File: src/rtl/alu_pkg.sv
// Shared opcode and FSM state encodings for the pipelined ALU.
package alu_pkg;

  typedef enum logic [2:0] {
    OP_ADD  = 3'b000,
    OP_SUB  = 3'b001,
    OP_AND  = 3'b010,
    OP_OR   = 3'b011,
    OP_XOR  = 3'b100,
    OP_MUL  = 3'b101,
    OP_SHL  = 3'b110,
    OP_RSVD = 3'b111
  } op_e;

  typedef enum logic [1:0] {
    ST_IDLE,
    ST_BUSY,
    ST_HOLD
  } state_e;

endpackage

File: src/rtl/alu_pipe_if.sv
// Operand/result handshake bundle between the operand source, alu_pipe and the result consumer.
interface alu_pipe_if #(parameter int WIDTH = 4);

  logic [WIDTH-1:0]   a;
  logic [WIDTH-1:0]   b;
  logic [2:0]         s;
  logic               in_valid;
  logic               in_ready;
  logic [2*WIDTH-1:0] y;
  logic               zero;
  logic               carry;
  logic               err;
  logic               out_valid;
  logic               out_ready;

  modport master (
    output a, b, s, in_valid, out_ready,
    input  in_ready, y, zero, carry, err, out_valid
  );

  modport slave (
    input  a, b, s, in_valid, out_ready,
    output in_ready, y, zero, carry, err, out_valid
  );

endinterface

File: src/rtl/alu_mul_seq.sv
// Iterative unsigned shift-add multiplier: one partial product per cycle, p valid while done is high.
module alu_mul_seq #(
  parameter int WIDTH = 4
) (
  input  logic               clk,
  input  logic               reset,
  input  logic               start,
  input  logic [WIDTH-1:0]   a,
  input  logic [WIDTH-1:0]   b,
  output logic               done,
  output logic [2*WIDTH-1:0] p
);

  localparam int CW = $clog2(WIDTH + 1);

  logic [2*WIDTH-1:0] acc;
  logic [2*WIDTH-1:0] mcand;
  logic [WIDTH-1:0]   mplier;
  logic [CW-1:0]      cnt;
  logic               active;

  always_ff @(posedge clk or posedge reset) begin
    if (reset) begin
      acc    <= '0;
      mcand  <= '0;
      mplier <= '0;
      cnt    <= '0;
      active <= 1'b0;
    end else if (start) begin
      acc    <= '0;
      mcand  <= {{WIDTH{1'b0}}, a};
      mplier <= b;
      cnt    <= CW'(WIDTH);
      active <= 1'b1;
    end else if (active) begin
      if (cnt != '0) begin
        if (mplier[0]) acc <= acc + mcand;
        mcand  <= mcand << 1;
        mplier <= mplier >> 1;
        cnt    <= cnt - CW'(1);
      end else begin
        active <= 1'b0;
      end
    end
  end

  // Counter reaching zero while active marks the single done cycle.
  assign done = active && (cnt == '0);
  assign p    = acc;

endmodule

File: src/rtl/alu_pipe.sv
// Handshaked ALU: single-cycle ops register straight into the result slot, MUL goes through alu_mul_seq.
module alu_pipe #(
  parameter int WIDTH = 4
) (
  input logic       clk,
  input logic       reset,
  alu_pipe_if.slave bus
);

  import alu_pkg::*;

  localparam int unsigned W2 = 2 * WIDTH;

  state_e state, state_next;
  op_e    op;

  logic               in_ready;
  logic               accept;
  logic               mul_start;
  logic               load_alu;
  logic               load_mul;
  logic               mul_done;
  logic [2*WIDTH-1:0] mul_p;
  logic [2*WIDTH-1:0] alu_y;
  logic               alu_carry;
  logic               alu_err;
  logic [WIDTH:0]     sum;
  logic [WIDTH:0]     diff;
  logic [31:0]        shamt;

  logic [2*WIDTH-1:0] y_reg;
  logic               zero_reg;
  logic               carry_reg;
  logic               err_reg;

  assign op    = op_e'(bus.s);
  assign sum   = {1'b0, bus.a} + {1'b0, bus.b};
  assign diff  = {1'b0, bus.a} - {1'b0, bus.b};
  assign shamt = 32'(bus.b) % W2;

  always_comb begin
    alu_y     = '0;
    alu_carry = 1'b0;
    alu_err   = 1'b0;
    case (op)
      OP_ADD: begin
        alu_y     = {{(WIDTH-1){1'b0}}, sum};
        alu_carry = sum[WIDTH];
      end
      // The (WIDTH+1)-bit difference's top bit is both the sign and the borrow.
      OP_SUB: begin
        alu_y     = {{(WIDTH-1){diff[WIDTH]}}, diff};
        alu_carry = diff[WIDTH];
      end
      OP_AND:  alu_y = {{WIDTH{1'b0}}, bus.a & bus.b};
      OP_OR:   alu_y = {{WIDTH{1'b0}}, bus.a | bus.b};
      OP_XOR:  alu_y = {{WIDTH{1'b0}}, bus.a ^ bus.b};
      OP_MUL:  alu_y = '0;
      OP_SHL:  alu_y = {{WIDTH{1'b0}}, bus.a} << shamt;
      OP_RSVD: alu_err = 1'b1;
    endcase
  end

  alu_mul_seq #(.WIDTH(WIDTH)) u_mul (
    .clk   (clk),
    .reset (reset),
    .start (mul_start),
    .a     (bus.a),
    .b     (bus.b),
    .done  (mul_done),
    .p     (mul_p)
  );

  always_ff @(posedge clk or posedge reset) begin
    if (reset) state <= ST_IDLE;
    else       state <= state_next;
  end

  always_comb begin
    state_next = state;
    in_ready   = 1'b0;
    accept     = 1'b0;
    mul_start  = 1'b0;
    load_alu   = 1'b0;
    load_mul   = 1'b0;
    case (state)
      ST_IDLE: in_ready = 1'b1;
      ST_BUSY: begin
        if (mul_done) begin
          state_next = ST_HOLD;
          load_mul   = 1'b1;
        end
      end
      ST_HOLD: begin
        in_ready = bus.out_ready;
        if (bus.out_ready) state_next = ST_IDLE;
      end
      default: state_next = ST_IDLE;
    endcase
    // A new accept in HOLD overrides the drain-to-IDLE decided above.
    accept = bus.in_valid && in_ready;
    if (accept) begin
      if (op == OP_MUL) begin
        state_next = ST_BUSY;
        mul_start  = 1'b1;
      end else begin
        state_next = ST_HOLD;
        load_alu   = 1'b1;
      end
    end
  end

  always_ff @(posedge clk or posedge reset) begin
    if (reset) begin
      y_reg     <= '0;
      zero_reg  <= 1'b0;
      carry_reg <= 1'b0;
      err_reg   <= 1'b0;
    end else if (load_alu) begin
      y_reg     <= alu_y;
      zero_reg  <= (alu_y == '0);
      carry_reg <= alu_carry;
      err_reg   <= alu_err;
    end else if (load_mul) begin
      y_reg     <= mul_p;
      zero_reg  <= (mul_p == '0);
      carry_reg <= 1'b0;
      err_reg   <= 1'b0;
    end
  end

  assign bus.in_ready  = in_ready;
  assign bus.out_valid = (state == ST_HOLD);
  assign bus.y         = y_reg;
  assign bus.zero      = zero_reg;
  assign bus.carry     = carry_reg;
  assign bus.err       = err_reg;

endmodule

File: src/flat_wrapper.sv
// flat-port wrapper written by rule: the top's interface ports become plain ports
module alu_pipe_flat import alu_pkg::*;
#(
  parameter int WIDTH = 4
)
  (clk, reset, bus_a, bus_b, bus_s, bus_in_valid, bus_out_ready, bus_in_ready, bus_y, bus_zero, bus_carry, bus_err, bus_out_valid);
  alu_pipe_if #(.WIDTH(WIDTH)) bus_i ();
  input logic clk;
  input logic reset;
  input wire logic [$bits(bus_i.a)-1:0] bus_a;
  input wire logic [$bits(bus_i.b)-1:0] bus_b;
  input wire logic [$bits(bus_i.s)-1:0] bus_s;
  input wire logic [$bits(bus_i.in_valid)-1:0] bus_in_valid;
  input wire logic [$bits(bus_i.out_ready)-1:0] bus_out_ready;
  output wire logic [$bits(bus_i.in_ready)-1:0] bus_in_ready;
  output wire logic [$bits(bus_i.y)-1:0] bus_y;
  output wire logic [$bits(bus_i.zero)-1:0] bus_zero;
  output wire logic [$bits(bus_i.carry)-1:0] bus_carry;
  output wire logic [$bits(bus_i.err)-1:0] bus_err;
  output wire logic [$bits(bus_i.out_valid)-1:0] bus_out_valid;
  assign bus_i.a = bus_a;
  assign bus_i.b = bus_b;
  assign bus_i.s = bus_s;
  assign bus_i.in_valid = bus_in_valid;
  assign bus_i.out_ready = bus_out_ready;
  assign bus_in_ready = bus_i.in_ready;
  assign bus_y = bus_i.y;
  assign bus_zero = bus_i.zero;
  assign bus_carry = bus_i.carry;
  assign bus_err = bus_i.err;
  assign bus_out_valid = bus_i.out_valid;
  alu_pipe #(.WIDTH(WIDTH)) u_core (.clk(clk), .reset(reset), .bus(bus_i));
endmodule
File: config.mk
export PLATFORM = asap7
export DESIGN_NAME = alu_pipe_flat
export DESIGN_NICKNAME = d
export VERILOG_FILES = /design/src/rtl/alu_pkg.sv /design/src/rtl/alu_pipe_if.sv /design/src/rtl/alu_mul_seq.sv /design/src/rtl/alu_pipe.sv /design/src/flat_wrapper.sv
export SDC_FILE = /design/constraint.sdc
export NUM_CORES = 1
export LEC_CHECK = 0
export BUFFER_PORTS_ARGS = -buffer_cell BUFx2_ASAP7_75t_R
export CORE_MARGIN = 0.5
export CORE_UTILIZATION = 37
export CORNER = TC
export CTS_BUF_LIST = BUFx8_ASAP7_75t_R
export DETAILED_ROUTE_END_ITERATION = 10
export PLACE_DENSITY_LB_ADDON = 0.12
export SETUP_SLACK_MARGIN = 40.0
export SKIP_LAST_GASP = 1
export SLEW_MARGIN = 20
export SYNTH_ARGS = -nofsm -noshare
export SYNTH_HDL_FRONTEND = slang
export SYNTH_SLANG_ARGS = --single-unit
File: constraint.sdc
# times in ps, capacitances in fF
create_clock -name clk -period 410 [get_ports clk]
set_input_delay 20.5 -clock clk [delete_from_list [all_inputs] [get_ports clk]]
set_output_delay 20.5 -clock clk [all_outputs]
set_load 3 [all_outputs]
==> flow_summary_export.csv, run 1 <==
group,metric,value,unit
drt,routedWlPerCell,1.805,µm
place,io_buffers,27,
power,p_clk_share,16.4,%
yosys,synthTopCellsByArea,"DFFASRHQNx1, AO21x1, OA211x2, NAND2x1, INVx1",
worst_hold_path,hold_path_depth,2,
global_route,grt_pass1_vias,2627,
floorplanning,ios,28,
drt,remaining_drc_errors,0,
yosys,synth_comb_area_leader,"compound AO/OA/AOI/OAI gates",
floorplanning,coreArea,105.3,µm²
place,placed_cell_area,43.94,µm²
floorplanning,start_util,37.48,%
global_route,grt_max_degree,38,
global_route,grt_pass1_wl,1293,µm
floorplanning,dieHeight,11.33,µm
drt,vias,2932,
yosys,synth_fa_ha_area_share,6.800,%
final_layout,drive_gt1_share,32.33,%
critical_path,cp-start-kind,"flop",
yosys,syn_area_per_cell,0.1298,µm²
sta,report.final.slew_viol_count,0,
sta,min_period,368.1,ps
critical_path,arrival,398,ps
clocking,cts.path.max_buffers,2,
power,vdd_ir_drop_max,0.004064,V
critical_path,path_max_fanout,2,
drt,firstDrtPassIters,4,
clocking,clockRootBuffer,"BUFx8",
final_layout,fin_nets,387,
power,p_leak,29.83,nW
yosys,synth.top_cell.area_share,35.55,%
yosys,yosysWarnings,1,
sta,setup_viol,0,
critical_path,required,439,ps
sta,whs,3.055,ps
yosys,synth_area,39.45,µm²
critical_path,worstSetupPathType,"flop to flop",
power,internal_power,0.3425,mW
critical_path,r2r_start,"u_core.u_mul.mcand[0]",
sta,tns,0,ps
sta,finalHoldViolations,0,
final_layout,final_core_util,43.25,%
critical_path,endpoint_kind,"flop",
sta,fmax,2716,MHz
drt,via_per_inst,6.649,
critical_path,r2r-end,"u_core.u_mul.p[7]",
final_layout,design_area,45.53,µm²
floorplanning,row_count,38,
floorplanning,die_area,128.3,µm²
yosys,synth_xor_area_share,2.476,%
critical_path,rrSetupSlack,42,ps
power,pwr-share-comb,48.5,%
run_status,status,"complete, no violations",
clocking,clk_latency,48,ps
drt,routed_wl,796,µm
drt,drt_iter0_markers,76,
final_layout,n_antenna_cell,0,
critical_path,ff2ff_path_depth,12,
yosys,synth_compound_area_share,24.13,%
power,p_sw_share,36.46,%
sta,rsz0062_at_grt,"yes",
yosys,yosys.area_share.simple,21.03,%
global_route,grt_usage,8.136,%
sta,fin_skew,2.809,ps
clocking,cts_buffers,5,
clocking,cts_tree,"done",
final_layout,syn2layout_area_growth,15.41,%
sta,slew_headroom,54.94,%
worst_hold_path,hp-class,"input port to flop",
final_layout,nFillCells,564,
global_route,gr-total-overflow,0,
place,place_congestion,0.5418,
sta,worst_slew_pin_slew,144.2,ps
yosys,ys_seq_elements,37,
worst_hold_path,hold_start,"bus_a[0]",
sta,setup_ws,41.86,ps
place,place_ws,26.39,ps
floorplanning,die_w,11.33,µm
yosys,synth.distinct_cells,36,
sta,period_share,89.79,%
yosys,synthCells,304,
power,switching_power,0.1966,mW
worst_hold_path,worstHoldEndpoint,"u_core.u_mul.mcand[0]",
power,p_per_area,11840,nW/µm²
drt,ant_nets,0,
yosys,synth.largest_area_cell,"DFFASRHQNx1",
place,dpl.hpwl,587.4,µm
clocking,h-tree-depth,2,
clocking,clk_pin_slew,16,ps
yosys,synth-seq-area-share,35.55,%
clocking,clock_sinks,37,
power,seqPwrFrac,35.0,%
clocking,cts_resized,0,
job,cap_violations,0,
[kinds of logic (layout without fill, tap and decap cells)]
family,count (synthesis),after routing
adders and majority gates,16,16
DFF,37,37
xor gates and xnor gates,6,6
buffers and inverters,67,92
other,1,37
and+or+nand+nor,91,91
AOI/OAI and AO/OA,86,86
[layer usage]
layer / global-route usage [%] / wire, µm
M2: 20.14 / 338
M3: 16.06 / 399
M4: 1.737 / 44
M5: 1.828 / 14
M6: 0 / 0
M7: 0 / 0
[worst max-delay path, stage by stage, from the launching register on]
cell and delay [ps]:
DFFASRHQNx1 60, OR2x2 30, MAJx2 28, MAJx2 28, INVx2 9, FAx1 15, INVx1 19, FAx1 25
MAJx2 35, MAJx2 28, XNOR2x2 30, OR3x1 17, AND3x1 24
[power groups by stage]
stage,logic [mW],clock network (mW),registers [mW]
6_report,0.262,0.0887,0.189
5_1_grt,0.275,0.0937,0.193
4_1_cts,0.260,0.0899,0.190
3_5_place_dp,0.254,0,0.192
3_3_place_gp,0.254,0,0.191
2_1_floorplan,0.215,0,0.192
[Yosys cell counts, drive strengths merged]
library cell  number
OR3               12
INV               46
OA21              13
AND3              10
OR5                2
XOR2               4
MAJ                8
XNOR2              2
OR4                6
AO222              1
OAI22              1
AO32               4
OA211             22
AND2              10
AOI22              2
NOR2               8
AO21              30
TIEHI              1
OAI21              6
AO211              2
OR2                8
AND4               7
AND5               3
NAND2             25
AOI21              2
BUF               21
DFFASRHQN         37
AOI211             3
FA                 8
[how the worst max path moves through the flow]
stage | cells after the start | endpoint | slack (ps) | start
2_1_floorplan | 13 | u_core.u_mul.p[7] | 5 | u_core.u_mul.p[0]
3_3_place_gp | 12 | u_core.u_mul.p[7] | 29 | u_core.u_mul.p[0]
3_5_place_dp | 12 | u_core.u_mul.p[7] | 26 | u_core.u_mul.mcand[0]
4_1_cts | 12 | u_core.u_mul.p[7] | 43 | u_core.u_mul.mcand[0]
5_1_grt | 12 | u_core.u_mul.p[7] | 32 | u_core.u_mul.mcand[0]
6_report | 12 | u_core.u_mul.p[7] | 42 | u_core.u_mul.mcand[0]
[stage by stage]
stage               total power, mW  cells
global placement             0.4449    428
floorplan                    0.4068    340
CTS                          0.5399    440
finish                       0.5391    441
detailed placement           0.4459    428
global route                 0.5613    441
[layout make-up]
type / instances / area, µm² / share of cell area, %
clock inverter: 2 / 0.1166 / 0.2562
tie: 37 / 1.618 / 3.554
multi-input combinational: 199 / 21.48 / 47.17
inverter: 46 / 2.114 / 4.643
clock buffer: 6 / 1.050 / 2.305
sequential: 37 / 14.03 / 30.80
tap: 76 / 2.216 / 4.867
timing repair buffer: 38 / 2.916 / 6.404
[placed cells by master, fill, tap and decap left out, types with 10 or more instances in the layout]
cell type / netlist / routed
OA211x2: 22 / 22
DFFASRHQNx1: 37 / 37
OA21x2: 13 / 13
NAND2x1: 25 / 25
INVx1: 43 / 43
AND3x1: 10 / 10
AO21x1: 30 / 30
AND2x2: 10 / 10
BUFx3: 3 / 10
TIEHIx1: 1 / 37
OR3x1: 12 / 12
BUFx2: 14 / 28
[timing repair]
action                     CTS  global route
setup buffers                3             1
hold endpoints to repair     1             0
setup endpoints to repair    1             1
gates cloned                 0             0
hold buffers                 1             0
pin swaps                    3             1
Note: power is estimated with default switching activity, not from simulation.
==> run 2, diff against run 1 <==
--- a/config.mk
+++ b/config.mk
@@ -6,7 +6,7 @@
 export NUM_CORES = 1
 export LEC_CHECK = 0
 export BUFFER_PORTS_ARGS = -buffer_cell BUFx2_ASAP7_75t_R
-export CORE_MARGIN = 0.5
+export CORE_MARGIN = 1
 export CORE_UTILIZATION = 37
 export CORNER = TC
 export CTS_BUF_LIST = BUFx8_ASAP7_75t_R
==> run 2 against run 1 <==
Compared with the run above: clock power is 0.6% lower; highest routed layer unchanged; clock-buffer cell count is 1 lower; power decreased by 0.47%; register-to-register slack about the same; maximum frequency hardly changed; critical path depth unchanged; clock skew increased by 0.36 ps; first-iteration DRC count shrank 29%; combinational power about the same; utilization rose by 1.0 points; sequential power is essentially flat.
==> flow_summary_export.csv, run 2 (same netlist as run 1, synthesis figures left out) <==
group,metric,value,unit
power,p_sw_share,37.52,%
critical_path,r2r_start,"u_core.u_mul.p[0]",
place,io_buffers,27,
power,internal_power,0.3352,mW
final_layout,n_antenna_cell,0,
clocking,cts.path.max_buffers,2,
critical_path,required,441,ps
critical_path,path_max_fanout,2,
sta,fin_skew,3.171,ps
floorplanning,row_count,37,
critical_path,rrSetupSlack,42,ps
sta,slew_headroom,55.73,%
job,cap_violations,0,
critical_path,cp.depth,12,
sta,report.final.slew_viol_count,0,
floorplanning,die_area,151.9,µm²
run_status,status,"complete, no violations",
drt,via_per_inst,6.758,
sta,tns,0,ps
critical_path,critPathSlowestCell,"DFFASRHQNx1",
critical_path,r2r-end,"u_core.u_mul.p[7]",
power,switching_power,0.2013,mW
sta,finalHoldViolations,0,
final_layout,drive_gt1_share,32.42,%
global_route,grt_pass1_vias,2665,
floorplanning,start_util,38.49,%
critical_path,crit_path_cell_trace,"OR2x2 -> MAJx2 -> MAJx2 -> INVx2 -> FAx1 -> INVx1 -> FAx1 -> MAJx2 -> MAJx2 -> XNOR2x2 -> OR3x1 -> AND3x1",
final_layout,final_common_cell,"INVx1",
clocking,h-tree-depth,2,
drt,vias,2960,
worst_hold_path,worstHoldEndpoint,"u_core.u_mul.mcand[0]",
sta,period_share,89.86,%
drt,routed_wl,803,µm
sta,fmax,2714,MHz
clocking,cts_resized,0,
power,seqPwrFrac,35.2,%
sta,min_period,368.4,ps
drt,remaining_drc_errors,0,
drt,ant_nets,0,
drt,routedWlPerCell,1.833,µm
power,p_clk_share,16.4,%
worst_hold_path,hold_start,"bus_a[0]",
critical_path,ff2ff_path_depth,12,
final_layout,final_cell_count_no_fill,438,
place,dpl.hpwl,595.2,µm
place,place_congestion,0.5487,
clocking,clock_sinks,37,
clocking,clk_latency,49,ps
floorplanning,ios,28,
power,pwr-share-comb,48.4,%
worst_hold_path,hold_path_depth,2,
critical_path,crit_family,"adder cells",
sta,setup_viol,0,
critical_path,cpPeakStageDelay,61,ps
final_layout,syn2layout_area_growth,14.97,%
floorplanning,dieHeight,12.33,µm
critical_path,cp-start-kind,"flop",
power,vdd_ir_drop_max,0.004026,V
critical_path,crit_buf_inv,2,
clocking,cts_buffers,5,
final_layout,final_core_util,44.25,%
floorplanning,die_w,12.33,µm
global_route,grt_usage,6.629,%
place,dp.cells,426,
clocking,clk_pin_slew,17,ps
floorplanning,coreArea,102.5,µm²
drt,drt_iter0_markers,54,
power,total_power,0.5365,mW
sta,worst_slew_pin_slew,141.7,ps
critical_path,endpoint_kind,"flop",
clocking,clockRootBuffer,"BUFx8",
global_route,gr-total-overflow,0,
drt,firstDrtPassIters,3,
critical_path,crit_top_cell,"MAJx2",
critical_path,arrival,400,ps
power,p_leak,29.65,nW
global_route,grt_pass1_wl,1300,µm
power,p_per_area,11830,nW/µm²
sta,rsz0062_at_grt,"yes",
critical_path,worstSetupPathType,"flop to flop",
worst_hold_path,hp-class,"input port to flop",
final_layout,final_cell_mix,"INVx1, DFFASRHQNx1, TIEHIx1",
clocking,cts_tree,"done",
global_route,grt_max_degree,38,
final_layout,fin_nets,386,
## run 2: power by group through the flow
stage | combinational [mW] | clock, mW | sequential, mW
2_1_floorplan | 0.215 | 0 | 0.192
3_3_place_gp | 0.254 | 0 | 0.191
3_5_place_dp | 0.255 | 0 | 0.191
4_1_cts | 0.261 | 0.0888 | 0.189
5_1_grt | 0.273 | 0.0924 | 0.192
6_report | 0.260 | 0.0882 | 0.189
## run 2: per-stage QoR
step                      hold slack [ps]  cell area [µm²]  setup slack [ps]
after floorplan                     28.40            41.12             4.880
after global placement              51.07            43.89             29.23
after detailed placement            52.16            43.89             25.33
after CTS                           2.263            45.36             42.50
after global routing                2.255            45.36             30.95
final                               3.794            45.36             41.56
## run 2: metal layers
layer	vias up	wire length [µm]	track usage, %
M6	0	0	0
M2	1698	322	15.81
M3	137	401	13.28
M1	1105	-	-
M5	0	21	1.832
M7	-	0	0
M4	20	58	1.508
## run 2: area by class of cell
type	count	area, µm²
tap	74	2.158
clock buffer	5	0.8748
clock inverter	3	0.2624
inverter	46	2.114
tie	37	1.618
sequential	37	14.03
timing repair buffer	37	2.829
multi-input combinational	199	21.48
fill	576	57.14
## run 2: worst max path at each step
stage	endpoint	start	slack, ps
after CTS	u_core.u_mul.p[7]	u_core.u_mul.p[0]	43
after detailed placement	u_core.u_mul.p[7]	u_core.u_mul.p[0]	25
after floorplan	u_core.u_mul.p[7]	u_core.u_mul.p[0]	5
after global routing	u_core.u_mul.p[7]	u_core.u_mul.p[0]	31
final	u_core.u_mul.p[7]	u_core.u_mul.p[0]	42
after global placement	u_core.u_mul.p[7]	u_core.u_mul.p[0]	29
## run 2: what timing repair did
item | 4_1_cts | 5_1_grt
hold buffers | 1 | 0
endpoints found under the hold margin | 1 | 0
endpoints found under the setup margin | 1 | 1
setup buffers | 3 | 0
pin swaps | 3 | 0
==> run 3, diff against run 2 <==
--- a/config.mk
+++ b/config.mk
@@ -17,4 +17,6 @@
 export SLEW_MARGIN = 20
 export SYNTH_ARGS = -nofsm -noshare
 export SYNTH_HDL_FRONTEND = slang
+export SYNTH_HIERARCHICAL = 1
+export SYNTH_MINIMUM_KEEP_SIZE = 0
 export SYNTH_SLANG_ARGS = --single-unit
==> run 3 against run 2 <==
Compared with the run above: the run now ends with negative hold slack unresolved; largest power group unchanged; clock skew shrank 1.1 ps; non-clock buffer count is 6 lower; clock-buffer cell count increased by 1; highest routed layer unchanged; via count increased by 5.1%; sequential power increased by 11%; power grew 12%; first-iteration DRC count is 94% higher; global-route usage is 0.093 points lower; worst setup slack improved by 52 ps; clock power down 2.5%.
==> flow_summary_export.csv, run 3 <==
group,metric,value,unit
critical_path,arrival,346,ps
final_layout,nFillCells,605,
floorplanning,coreArea,112.0,µm²
clocking,clk_latency,47,ps
floorplanning,row_count,39,
clocking,clk_pin_slew,15,ps
sta,rsz0062_at_grt,"no",
drt,remaining_drc_errors,0,
place,io_buffers,27,
yosys,synth.top_cell.area_share,33.12,%
clocking,cts_tree,"done",
clocking,cts_buffers,5,
sta,tns,0,ps
global_route,gr-total-overflow,0,
floorplanning,start_util,37.81,%
floorplanning,die_area,161.3,µm²
yosys,synth-seq-area-share,33.12,%
final_layout,final_cell_count_no_fill,456,
clocking,cts.path.max_buffers,2,
yosys,synthCells,324,
run_status,status,"finished with violations",
yosys,synth_ff_type,"DFFASRHQNx1",
final_layout,syn2layout_area_growth,12.74,%
clocking,h-tree-depth,2,
final_layout,final_common_cell,"INVx1",
sta,setup_viol,0,
final_layout,fin_nets,398,
yosys,yosys.area_share.simple,21.86,%
drt,vias,3110,
drt,wl_m4,56,µm
drt,via_per_inst,6.820,
yosys,synthTopCellsByArea,"DFFASRHQNx1, OA211x2, NAND2x1, INVx1, AO21x1",
drt,routedWlPerCell,1.877,µm
drt,ant_nets,0,
sta,fin_skew,2.054,ps
yosys,synth_compound_area_share,25.34,%
power,p_leak,30.85,nW
floorplanning,ios,28,
drt,m3_length,413,µm
final_layout,final_cell_mix,"INVx1, DFFASRHQNx1, TIEHIx1",
drt,firstDrtPassIters,4,
yosys,yosysWarnings,34,
sta,finalHoldViolations,2,
clocking,clock_sinks,37,
sta,min_period,316.5,ps
yosys,yosysMostFrequentCell,"INVx1",
critical_path,crit_top_cell,"AND3x1",
clocking,post-cts-setup-buffer-count,0,
critical_path,crit_buf_inv,1,
drt,wl_m2,368,µm
yosys,syn_area_per_cell,0.1307,µm²
sta,whs,-0.5325,ps
sta,worst_slew_pin_slew,210.1,ps
critical_path,crit_path_cell_trace,"INVx1 -> AND3x1 -> AND2x2 -> AND3x1 -> NOR2x1 -> OR4x1 -> OAI21x1 -> AO31x2",
global_route,grt_pass1_vias,2725,
place,dpl.hpwl,656.2,µm
place,place_congestion,0.5172,
global_route,grt_usage,6.535,%
critical_path,worstSetupPathType,"flop to flop",
critical_path,path_max_fanout,6,
job,cap_violations,0,
yosys,synth_xor_area_share,4.578,%
critical_path,endpoint_kind,"flop",
global_route,grt_pass1_wl,1373,µm
drt,drt_iter0_markers,105,
run_status,violations,"negative hold slack",
sta,fmax,3159,MHz
yosys,synth.largest_area_cell,"DFFASRHQNx1",
yosys,synth_comb_area_leader,"compound AO/OA/AOI/OAI gates",
sta,report.final.slew_viol_count,0,
yosys,synth_area,42.36,µm²
final_layout,multi_input_area,24.26,µm²
critical_path,cp-start-kind,"flop",
global_route,grt_max_degree,25,
critical_path,crit_family,"simple AND/OR/NAND/NOR gates",
power,p_per_area,12540,nW/µm²
floorplanning,dieHeight,12.70,µm
clocking,cts_resized,0,
yosys,synth_fa_ha_area_share,5.508,%
yosys,ys_seq_elements,37,
critical_path,critPathSlowestCell,"DFFASRHQNx1",
power,vdd_ir_drop_max,0.004918,V
critical_path,required,440,ps
clocking,clockRootBuffer,"BUFx8",
yosys,netlist_top_cells_count,"INVx1, DFFASRHQNx1, OA211x2",
floorplanning,die_w,12.70,µm
yosys,synth.distinct_cells,40,
worst_hold_path,hp-class,"input port to async pin",
yosys,synth_async_sr_flop_share,100.0,%
final_layout,drive_gt1_share,32.54,%
critical_path,cpPeakStageDelay,76,ps
final_layout,regArea,14.03,µm²
sta,period_share,77.21,%
sta,slew_headroom,34.33,%
drt,routed_wl,856,µm
place,dp.cells,448,
final_layout,n_antenna_cell,0,
==> run 3: cell count changes in the layout (fill, tap and decap cells not counted), moves of 4 or more <==
cell     change
AND3x1       +6
BUFx3        -6
INVx2        +4
XNOR2x2      +4
OAI21x1      +4
AOI21x1      +7
NAND2x1      -4
NOR2x1       +4
AO21x1      -12
==> run 3: final timing paths <==
path | from | end | slack [ps] | cells past startpoint
min reg2reg | u_core/bus.y[0] | u_core/bus.y[0] | 59 | 1
min in group clk | bus_a[0] | u_core/u_mul/mcand[0] | 6 | 2
max reg2reg | u_core/u_mul/active | u_core/bus.zero | 93 | 8
max in group asynchronous | reset | u_core/u_mul/mplier[3] | 347 | 2
min | reset | u_core/bus.y[3] | -0.5 | 2
max | u_core/u_mul/active | u_core/bus.zero | 93 | 8
==> run 3: final cells by class <==
cell class | count | area share [%]
clock inverter | 1 | 0.09160
inverter | 47 | 4.550
sequential | 37 | 29.37
multi-input combinational | 219 | 50.81
clock buffer | 6 | 2.198
timing repair buffer | 31 | 4.824
tie | 37 | 3.389
tap | 78 | 4.763
==> run 3: timing repair <==
| action | CTS | global route |
|---|---|---|
| setup endpoints to repair | 0 | 0 |
| endpoints found under the hold margin | 1 | 0 |
| hold buffers | 1 | 0 |
==> run 3: power by group <==
part	switching, mW	internal [mW]
sequential	0.0530	0.157
combinational	0.145	0.158
clock	0.0360	0.0501
==> run 3: cell families after synthesis <==
| kind of cell | Yosys count |
|---|---|
| AND/OR/NAND/NOR | 102 |
| adder cells (fa/ha/maj) | 15 |
| flip-flops | 37 |
| AO/OA/AOI/OAI | 90 |
| XOR/XNOR | 12 |
| buffers and inverters | 66 |
| other | 2 |
==> run 3: metal layers <==
metal  part of all wire [%]  vias to the layer above  track usage, %
M1                        -                     1184               -
M2                       43                     1768           16.53
M3                       48                      137           12.26
M4                      6.5                       21           1.587
M5                      2.1                        0           1.664
M6                        0                        0               0
M7                        0                        -               0
==> run 3: stage by stage <==
| stage | hold slack [ps] | power [mW] | utilization, % | setup slack, ps | area (µm²) |
|---|---|---|---|---|---|
| after floorplan | 26.11 | 0.4833 | - | 97.41 | 43.89 |
| after global placement | 52.31 | 0.5158 | 41.59 | 86.61 | 46.58 |
| after detailed placement | 52.74 | 0.5159 | 41.59 | 83.83 | 46.58 |
| after CTS | 0.1680 | 0.6023 | 42.63 | 93.16 | 47.75 |
| after global routing | 2.852 | 0.6235 | 42.63 | 82.84 | 47.75 |
| final | -0.5325 | 0.5988 | 42.63 | 93.46 | 47.75 |
==> run 3: worst reg2reg max path, stage by stage, from the launching register on <==
cell and delay (ps):
DFFASRHQNx1 76, INVx1 22, AND3x1 31, AND2x2 26
AND3x1 34, NOR2x1 25, OR4x1 47, OAI21x1 12
AO31x2 27
